--- src/rtl/common_p.sv ---
// rtl/common_p.sv - shared clock-domain bundle and counter boundary-policy types
package common_p;

   typedef struct packed {
      logic clk;
      logic sync_rst;
      logic clk_en;
   } clk_dom_s;

   // Encoding 2'd3 is not named; lanes fall back to SATURATE for it.
   typedef enum logic [1:0] {
      WRAP     = 2'd0,
      SATURATE = 2'd1,
      RELOAD   = 2'd2
   } count_mode_e;

endpackage

--- src/rtl/bounded_counter_lane.sv ---
// rtl/bounded_counter_lane.sv - one bounded up/down counter lane with boundary policy
module bounded_counter_lane
   import common_p::*;
#(
   parameter int BIT_WIDTH = 8
) (
   input  logic                 i_clk,
   input  logic                 i_rst,
   input  logic                 i_clk_en,
   input  logic                 i_counter_en,
   input  logic                 i_init_en,
   input  logic                 i_decay_en,
   input  logic                 i_clear_en,
   input  logic [BIT_WIDTH-1:0] i_seed,
   input  logic [BIT_WIDTH-1:0] i_growth,
   input  logic [BIT_WIDTH-1:0] i_decay,
   input  logic [BIT_WIDTH-1:0] i_upper,
   input  logic [BIT_WIDTH-1:0] i_lower,
   input  count_mode_e          i_mode,
   output logic [BIT_WIDTH-1:0] o_count,
   output logic                 o_overflow,
   output logic                 o_underflow,
   output logic                 o_at_upper,
   output logic                 o_at_lower
);

   localparam int W = BIT_WIDTH;
   localparam logic signed [W+1:0] ONE = (W+2)'(1);

   logic [W-1:0]        r_count;
   logic                r_ovf;
   logic                r_udf;

   logic [W-1:0]        w_next;
   logic                w_ovf;
   logic                w_udf;
   logic                w_update;
   logic [W:0]          w_sum;
   logic signed [W+1:0] w_diff;
   logic signed [W+1:0] w_upper_s;
   logic signed [W+1:0] w_lower_s;
   logic signed [W+1:0] w_wrap_up;
   logic signed [W+1:0] w_wrap_dn;

   assign w_update = i_clk_en && (i_counter_en || i_clear_en);

   // Arithmetic is widened so neither the carry nor a borrow below zero is lost.
   always_comb begin
      w_sum     = {1'b0, r_count} + {1'b0, i_growth};
      w_diff    = signed'({2'b00, r_count}) - signed'({2'b00, i_decay});
      w_upper_s = signed'({2'b00, i_upper});
      w_lower_s = signed'({2'b00, i_lower});
      w_wrap_up = w_lower_s + (signed'({1'b0, w_sum}) - w_upper_s - ONE);
      w_wrap_dn = w_upper_s - (w_lower_s - w_diff - ONE);
   end

   always_comb begin
      w_next = r_count;
      w_ovf  = 1'b0;
      w_udf  = 1'b0;
      if (i_clear_en) begin
         w_next = '0;
      end else if (i_init_en) begin
         w_next = i_seed;
      end else if (i_lower > i_upper) begin
         w_next = i_lower;
      end else if (i_decay_en) begin
         if ((i_decay != '0) && (w_diff < w_lower_s)) begin
            w_udf = 1'b1;
            case (i_mode)
               WRAP:    w_next = (w_wrap_dn < w_lower_s) ? i_upper : w_wrap_dn[W-1:0];
               RELOAD:  w_next = i_seed;
               default: w_next = i_lower;
            endcase
         end else begin
            w_next = w_diff[W-1:0];
         end
      end else begin
         if ((i_growth != '0) && (w_sum > {1'b0, i_upper})) begin
            w_ovf = 1'b1;
            case (i_mode)
               WRAP:    w_next = (w_wrap_up > w_upper_s) ? i_lower : w_wrap_up[W-1:0];
               RELOAD:  w_next = i_seed;
               default: w_next = i_upper;
            endcase
         end else begin
            w_next = w_sum[W-1:0];
         end
      end
   end

   always_ff @(posedge i_clk) begin
      if (i_rst) begin
         r_count <= '0;
         r_ovf   <= 1'b0;
         r_udf   <= 1'b0;
      end else if (w_update) begin
         r_count <= w_next;
         r_ovf   <= w_ovf;
         r_udf   <= w_udf;
      end else begin
         r_ovf   <= 1'b0;
         r_udf   <= 1'b0;
      end
   end

   assign o_count     = r_count;
   assign o_overflow  = r_ovf;
   assign o_underflow = r_udf;
   assign o_at_upper  = (r_count == i_upper);
   assign o_at_lower  = (r_count == i_lower);

endmodule

--- src/rtl/bounded_counter.sv ---
// rtl/bounded_counter.sv - array of independent bounded counter lanes
module bounded_counter
   import common_p::*;
#(
   parameter int BIT_WIDTH = 8,
   parameter int CHANNELS  = 1
) (
   input  clk_dom_s                              sys_dom_i,
   input  logic        [CHANNELS-1:0]                 counter_en_i,
   input  logic        [CHANNELS-1:0]                 init_en_i,
   input  logic        [CHANNELS-1:0]                 decay_en_i,
   input  logic        [CHANNELS-1:0]                 clear_en_i,
   input  logic        [CHANNELS-1:0][BIT_WIDTH-1:0]  seed_i,
   input  logic        [CHANNELS-1:0][BIT_WIDTH-1:0]  growth_rate_i,
   input  logic        [CHANNELS-1:0][BIT_WIDTH-1:0]  decay_rate_i,
   input  logic        [CHANNELS-1:0][BIT_WIDTH-1:0]  upper_bound_i,
   input  logic        [CHANNELS-1:0][BIT_WIDTH-1:0]  lower_bound_i,
   input  count_mode_e [CHANNELS-1:0]                 mode_i,
   output logic        [CHANNELS-1:0][BIT_WIDTH-1:0]  count_o,
   output logic        [CHANNELS-1:0]                 overflow_o,
   output logic        [CHANNELS-1:0]                 underflow_o,
   output logic        [CHANNELS-1:0]                 at_upper_o,
   output logic        [CHANNELS-1:0]                 at_lower_o
);

   for (genvar n = 0; n < CHANNELS; n++) begin : g_lane
      bounded_counter_lane #(
         .BIT_WIDTH (BIT_WIDTH)
      ) u_lane (
         .i_clk        (sys_dom_i.clk),
         .i_rst        (sys_dom_i.sync_rst),
         .i_clk_en     (sys_dom_i.clk_en),
         .i_counter_en (counter_en_i[n]),
         .i_init_en    (init_en_i[n]),
         .i_decay_en   (decay_en_i[n]),
         .i_clear_en   (clear_en_i[n]),
         .i_seed       (seed_i[n]),
         .i_growth     (growth_rate_i[n]),
         .i_decay      (decay_rate_i[n]),
         .i_upper      (upper_bound_i[n]),
         .i_lower      (lower_bound_i[n]),
         .i_mode       (mode_i[n]),
         .o_count      (count_o[n]),
         .o_overflow   (overflow_o[n]),
         .o_underflow  (underflow_o[n]),
         .o_at_upper   (at_upper_o[n]),
         .o_at_lower   (at_lower_o[n])
      );
   end

endmodule

--- config.mk ---
export PLATFORM = ihp-sg13g2
export DESIGN_NAME = bounded_counter
export DESIGN_NICKNAME = d
export VERILOG_FILES = /design/src/rtl/common_p.sv /design/src/rtl/bounded_counter_lane.sv /design/src/rtl/bounded_counter.sv
export SDC_FILE = /design/constraint.sdc
export NUM_CORES = 1
export LEC_CHECK = 0
export BUFFER_PORTS_ARGS = -buffer_cell sg13g2_buf_4
export CAP_MARGIN = 20
export CORE_ASPECT_RATIO = 1.75
export CORE_MARGIN = 20
export CORE_UTILIZATION = 60
export DETAILED_ROUTE_END_ITERATION = 7
export PLACE_DENSITY = 0.79
export SYNTH_ARGS = -nofsm -noshare
export SYNTH_HDL_FRONTEND = slang
export SYNTH_SLANG_ARGS = --single-unit
--- constraint.sdc ---
create_clock -name sys_dom_i -period 4.5 [get_ports sys_dom_i]
set_input_delay 0.45 -clock sys_dom_i [delete_from_list [all_inputs] [get_ports sys_dom_i]]
set_output_delay 0.45 -clock sys_dom_i [all_outputs]
set_load 0.01 [all_outputs]
==> qor.log <==
qor: synth.post_synth_inst_count 885
qor: setup_path.cp_data_arrival_time 4.21 ns
qor: setup_path.crit_type reg2reg
qor: placement.port_buffers 58
qor: power_and_ir_drop.cellLeakagePower 317 nW
qor: synth.synth_sequential_area_ratio 5.27%
qor: synth.avgSynthCellArea 10.5 sq um
qor: setup_path.regToRegSetupSlack 0.27 ns
qor: setup_path.crit_path_max_incr_delay 0.39 ns
qor: setup_path.critical_path.slowest_cell sg13g2_a221oi_1
qor: routing.detail_route.iter0.violations 948
qor: setup_path.worst_setup_path_start_kind flop
qor: timing.worst_pin_slew 0.441 ns
qor: floorplanning.io_pins 61
qor: setup_path.crit_path_cell_trace buf_1 > nand2b_1 > a221oi_1 > buf_1 > o21ai_1 > nand2_2 > xor2_1 > nor3_1 > a221oi_1 > nand2_1 > a221oi_1 > nand2_1 > buf_1 > nand2b_1 > nand3_1 > buf_8 > buf_8 > or4_1 > and3_1 > o21ai_1
qor: floorplanning.fp-row-count 42
qor: global_routing.gr-usage-all-layers 16.0%
qor: synth.yosys_register_bits 10
qor: timing.rsz0062_at_grt no
qor: floorplanning.die_height 205 um
qor: routing.drt_drc_violations_left 0
qor: floorplanning.floorplan.tapcells 0
qor: global_routing.grt_overflow 0
qor: finish.n_antenna_cell 0
qor: timing.worst_slack 0.275 ns
qor: setup_path.critical_path.endpoint_type flop
qor: power_and_ir_drop.pwr_density_cell 298 nW/um^2
qor: floorplanning.initial_utilization 62.6%
qor: timing.period_minus_slack 4.23 ns
qor: power_and_ir_drop.vdd_drop_max 4.11 mV
qor: timing.fanout_violations 0
qor: synth.yosysWarningCount 1
qor: finish.flow.area_growth_from_synthesis 18.9%
qor: global_routing.number_of_global_route_vias_before_repair 6883
qor: setup_path.critPathCapture g_lane[0].u_lane.o_count[1]
qor: global_routing.first_pass_grt_wire_length 46200 um
qor: finish.most-common-layout-cells sg13g2_o21ai_1, sg13g2_nand2_1, sg13g2_xnor2_1
qor: finish.final_layout_size_suffix_gt1_share 12.1%
qor: floorplanning.die-width 134 um
qor: power_and_ir_drop.pwr-share-clk 18.8%
qor: finish.final_common_cell sg13g2_o21ai_1
qor: setup_path.critical_path.max_fanout 8
qor: power_and_ir_drop.switching_power 1.78 mW
qor: global_routing.grt_antenna_before_repair 0
qor: synth.post_synth_num_cell_types 38
qor: clock_tree.tritoncts built
qor: timing.max_freq 0.237 GHz
qor: setup_path.data_required_time_of_the_critical_path 4.49 ns
qor: routing.num_vias 7691
qor: clock_tree.clk_latency 0.13 ns
qor: job.cap_violations 0
qor: run_status.status completed
qor: clock_tree.postCtsResizedCells 0
qor: power_and_ir_drop.power.share.sequential 6.4%
qor: clock_tree.postCtsHoldBufs 0
qor: floorplanning.floorplan.die_area 27500 sq um
qor: finish.finish.net_count 1025
qor: clock_tree.cts.reportedPaths.clkPinSlew 0.03 ns
qor: timing.setup_total_negative_slack 0 ns
qor: setup_path.worstSetupStartpoint g_lane[0].u_lane.o_count[1]
qor: routing.detail_route.wl_per_cell 31.4 um
qor: timing.finalMaxSlewViolations 0
qor: setup_path.r2r_end g_lane[0].u_lane.o_count[1]
qor: synth.postSynth.topFlopCell sg13g2_dfrbpq_1
qor: setup_path.number_of_cells_on_the_worst_reg_to_reg_path 20
qor: power_and_ir_drop.comb_power_share 74.9%
qor: timing.finalHoldViolations 0
qor: routing.routed_wirelength 31000 um
qor: power_and_ir_drop.power 3.30 mW
qor: placement.pre_cts_ws 0.613 ns
qor: power_and_ir_drop.power_report.internal_total 1.52 mW
qor: worst_hold_path.min-delay-path-class clk2reg
qor: timing.layout_worst_path_cycle_share 93.9%
qor: routing.drt_pre_antenna_iters 6
qor: setup_path.reg2reg_from g_lane[0].u_lane.o_count[1]
qor: routing.vias_per_cell 7.79
qor: synth.syn-cell-area 9300 sq um
qor: timing.finalClockSkew 0.000512 ns
qor: placement.dp_hpwl 22300 um
qor: global_routing.grt_start_max_net_pins 9
qor: placement.gpl.final_weighted_congestion 0.604
qor: routing.drt.antenna.violating_nets 0
qor: floorplanning.core_area 14900 sq um
qor: timing.finalSetupViolations 0
qor: clock_tree.postCtsSetupBuffers 0
qor: power_and_ir_drop.p_sw_share 54.0%
qor: timing.slew_headroom 82.4%
[synth_stat cells (2+ instances only)]
library cell	instances	area share, %
sg13g2_o21ai_1	95	9.3
sg13g2_nand2_1	82	6.4
sg13g2_xnor2_1	75	12
sg13g2_nor2_1	71	5.5
sg13g2_a21oi_1	67	6.5
sg13g2_buf_1	52	4.1
sg13g2_inv_1	46	2.7
sg13g2_nand3_1	45	4.4
sg13g2_a221oi_1	36	5.6
sg13g2_a22oi_1	31	3.6
sg13g2_nor3_1	31	3.0
sg13g2_and2_1	24	2.3
sg13g2_nand2b_1	24	2.3
sg13g2_a21o_1	23	3.1
sg13g2_xor2_1	21	3.3
sg13g2_nor4_1	19	2.2
sg13g2_or2_1	17	1.7
sg13g2_buf_4	16	2.5
sg13g2_mux2_1	16	3.1
sg13g2_nand4_1	14	1.6
sg13g2_nor2b_1	14	1.4
sg13g2_and3_1	10	1.4
sg13g2_dfrbpq_1	10	5.3
sg13g2_or3_1	9	1.2
sg13g2_buf_2	8	0.78
sg13g2_nand3b_1	7	0.96
sg13g2_or4_1	6	0.94
sg13g2_and4_1	2	0.31
sg13g2_buf_16	2	0.98
sg13g2_nand2_2	2	0.23
sg13g2_nor2b_2	2	0.27
sg13g2_nor3_2	2	0.35
[how the worst min path moves through the flow]
stage            startpoint                          end  cells after the start
4_1_cts        sys_dom_i[1]  g_lane[0].u_lane.o_count[7]                      3
5_1_grt        sys_dom_i[1]  g_lane[0].u_lane.o_count[7]                      3
2_1_floorplan  sys_dom_i[1]  g_lane[0].u_lane.o_count[7]                      2
3_3_place_gp   sys_dom_i[1]  g_lane[0].u_lane.o_count[7]                      1
6_report       sys_dom_i[1]  g_lane[0].u_lane.o_count[7]                      3
3_5_place_dp   sys_dom_i[1]  g_lane[0].u_lane.o_count[7]                      1
[per-stage QoR]
step	instances	utilization [%]	area [sq um]	hold slack, ns
floorplan	894	-	9370	0.205
global placement	922	65.8	9770	0.0558
CTS	987	74.5	11100	0.0483
detailed placement	922	65.8	9770	0.0558
finish	987	74.5	11100	0.0617
global route	987	74.5	11100	0.0682
[area by class of cell]
cell class                      instances  area, sq um
Inverter                               45          245
Sequential cell                        10          490
Fill cell                             736         3790
Timing Repair Buffer                  107         1200
Clock buffer                           60         1270
Clock inverter                          6         32.7
Tie cell                               10         72.6
Multi-Input combinational cell        749         7760
[kinds of logic (layout without fill, tap and decap cells)]
| kind of cell | Yosys count | after routing | share of synthesized area [%] |
|---|---|---|---|
| simple gates | 384 | 384 | 37.0 |
| compound gates | 253 | 253 | 28.3 |
| buf+inv | 125 | 218 | 11.3 |
| xor+xnor | 96 | 96 | 15.0 |
| mux | 16 | 16 | 3.12 |
| flops | 10 | 10 | 5.27 |
| other cells | 1 | 10 | 0.0780 |
[worst max-delay path, delay by kind of cell, from the launching register on]
| family | cells | cell delay (ns) |
|---|---|---|
| AOI/OAI and AO/OA | 5 | 1.19 |
| xor gates and xnor gates | 1 | 0.26 |
| buffers and inverters | 5 | 0.94 |
| and+or+nand+nor | 9 | 1.39 |
| DFF | 1 | 0.30 |
[registers in the layout, summed over array words and instances (netlist names)]
register,count
g_lane.u_lane.o_underflow,1
g_lane.u_lane.o_count,8
g_lane.u_lane.o_overflow,1
[power by group through the flow]
stage / Sequential (mW) / Clock, mW / Combinational (mW)
after floorplan: 0.188 / 0.0901 / 1.84
after global routing: 0.214 / 0.645 / 2.63
after global placement: 0.210 / 0.0757 / 2.22
final: 0.210 / 0.620 / 2.47
after detailed placement: 0.210 / 0.0757 / 2.30
after CTS: 0.210 / 0.609 / 2.37
[routing by layer]
metal | up-vias | GRT usage (%) | wire (um)
Metal5 | - | 0.0399 | 290
Metal3 | 926 | 18.5 | 10400
Metal1 | 3316 | - | -
Metal4 | 81 | 9.32 | 7640
Metal2 | 3368 | 40.0 | 12600
Power figures use the tool's default switching activity.
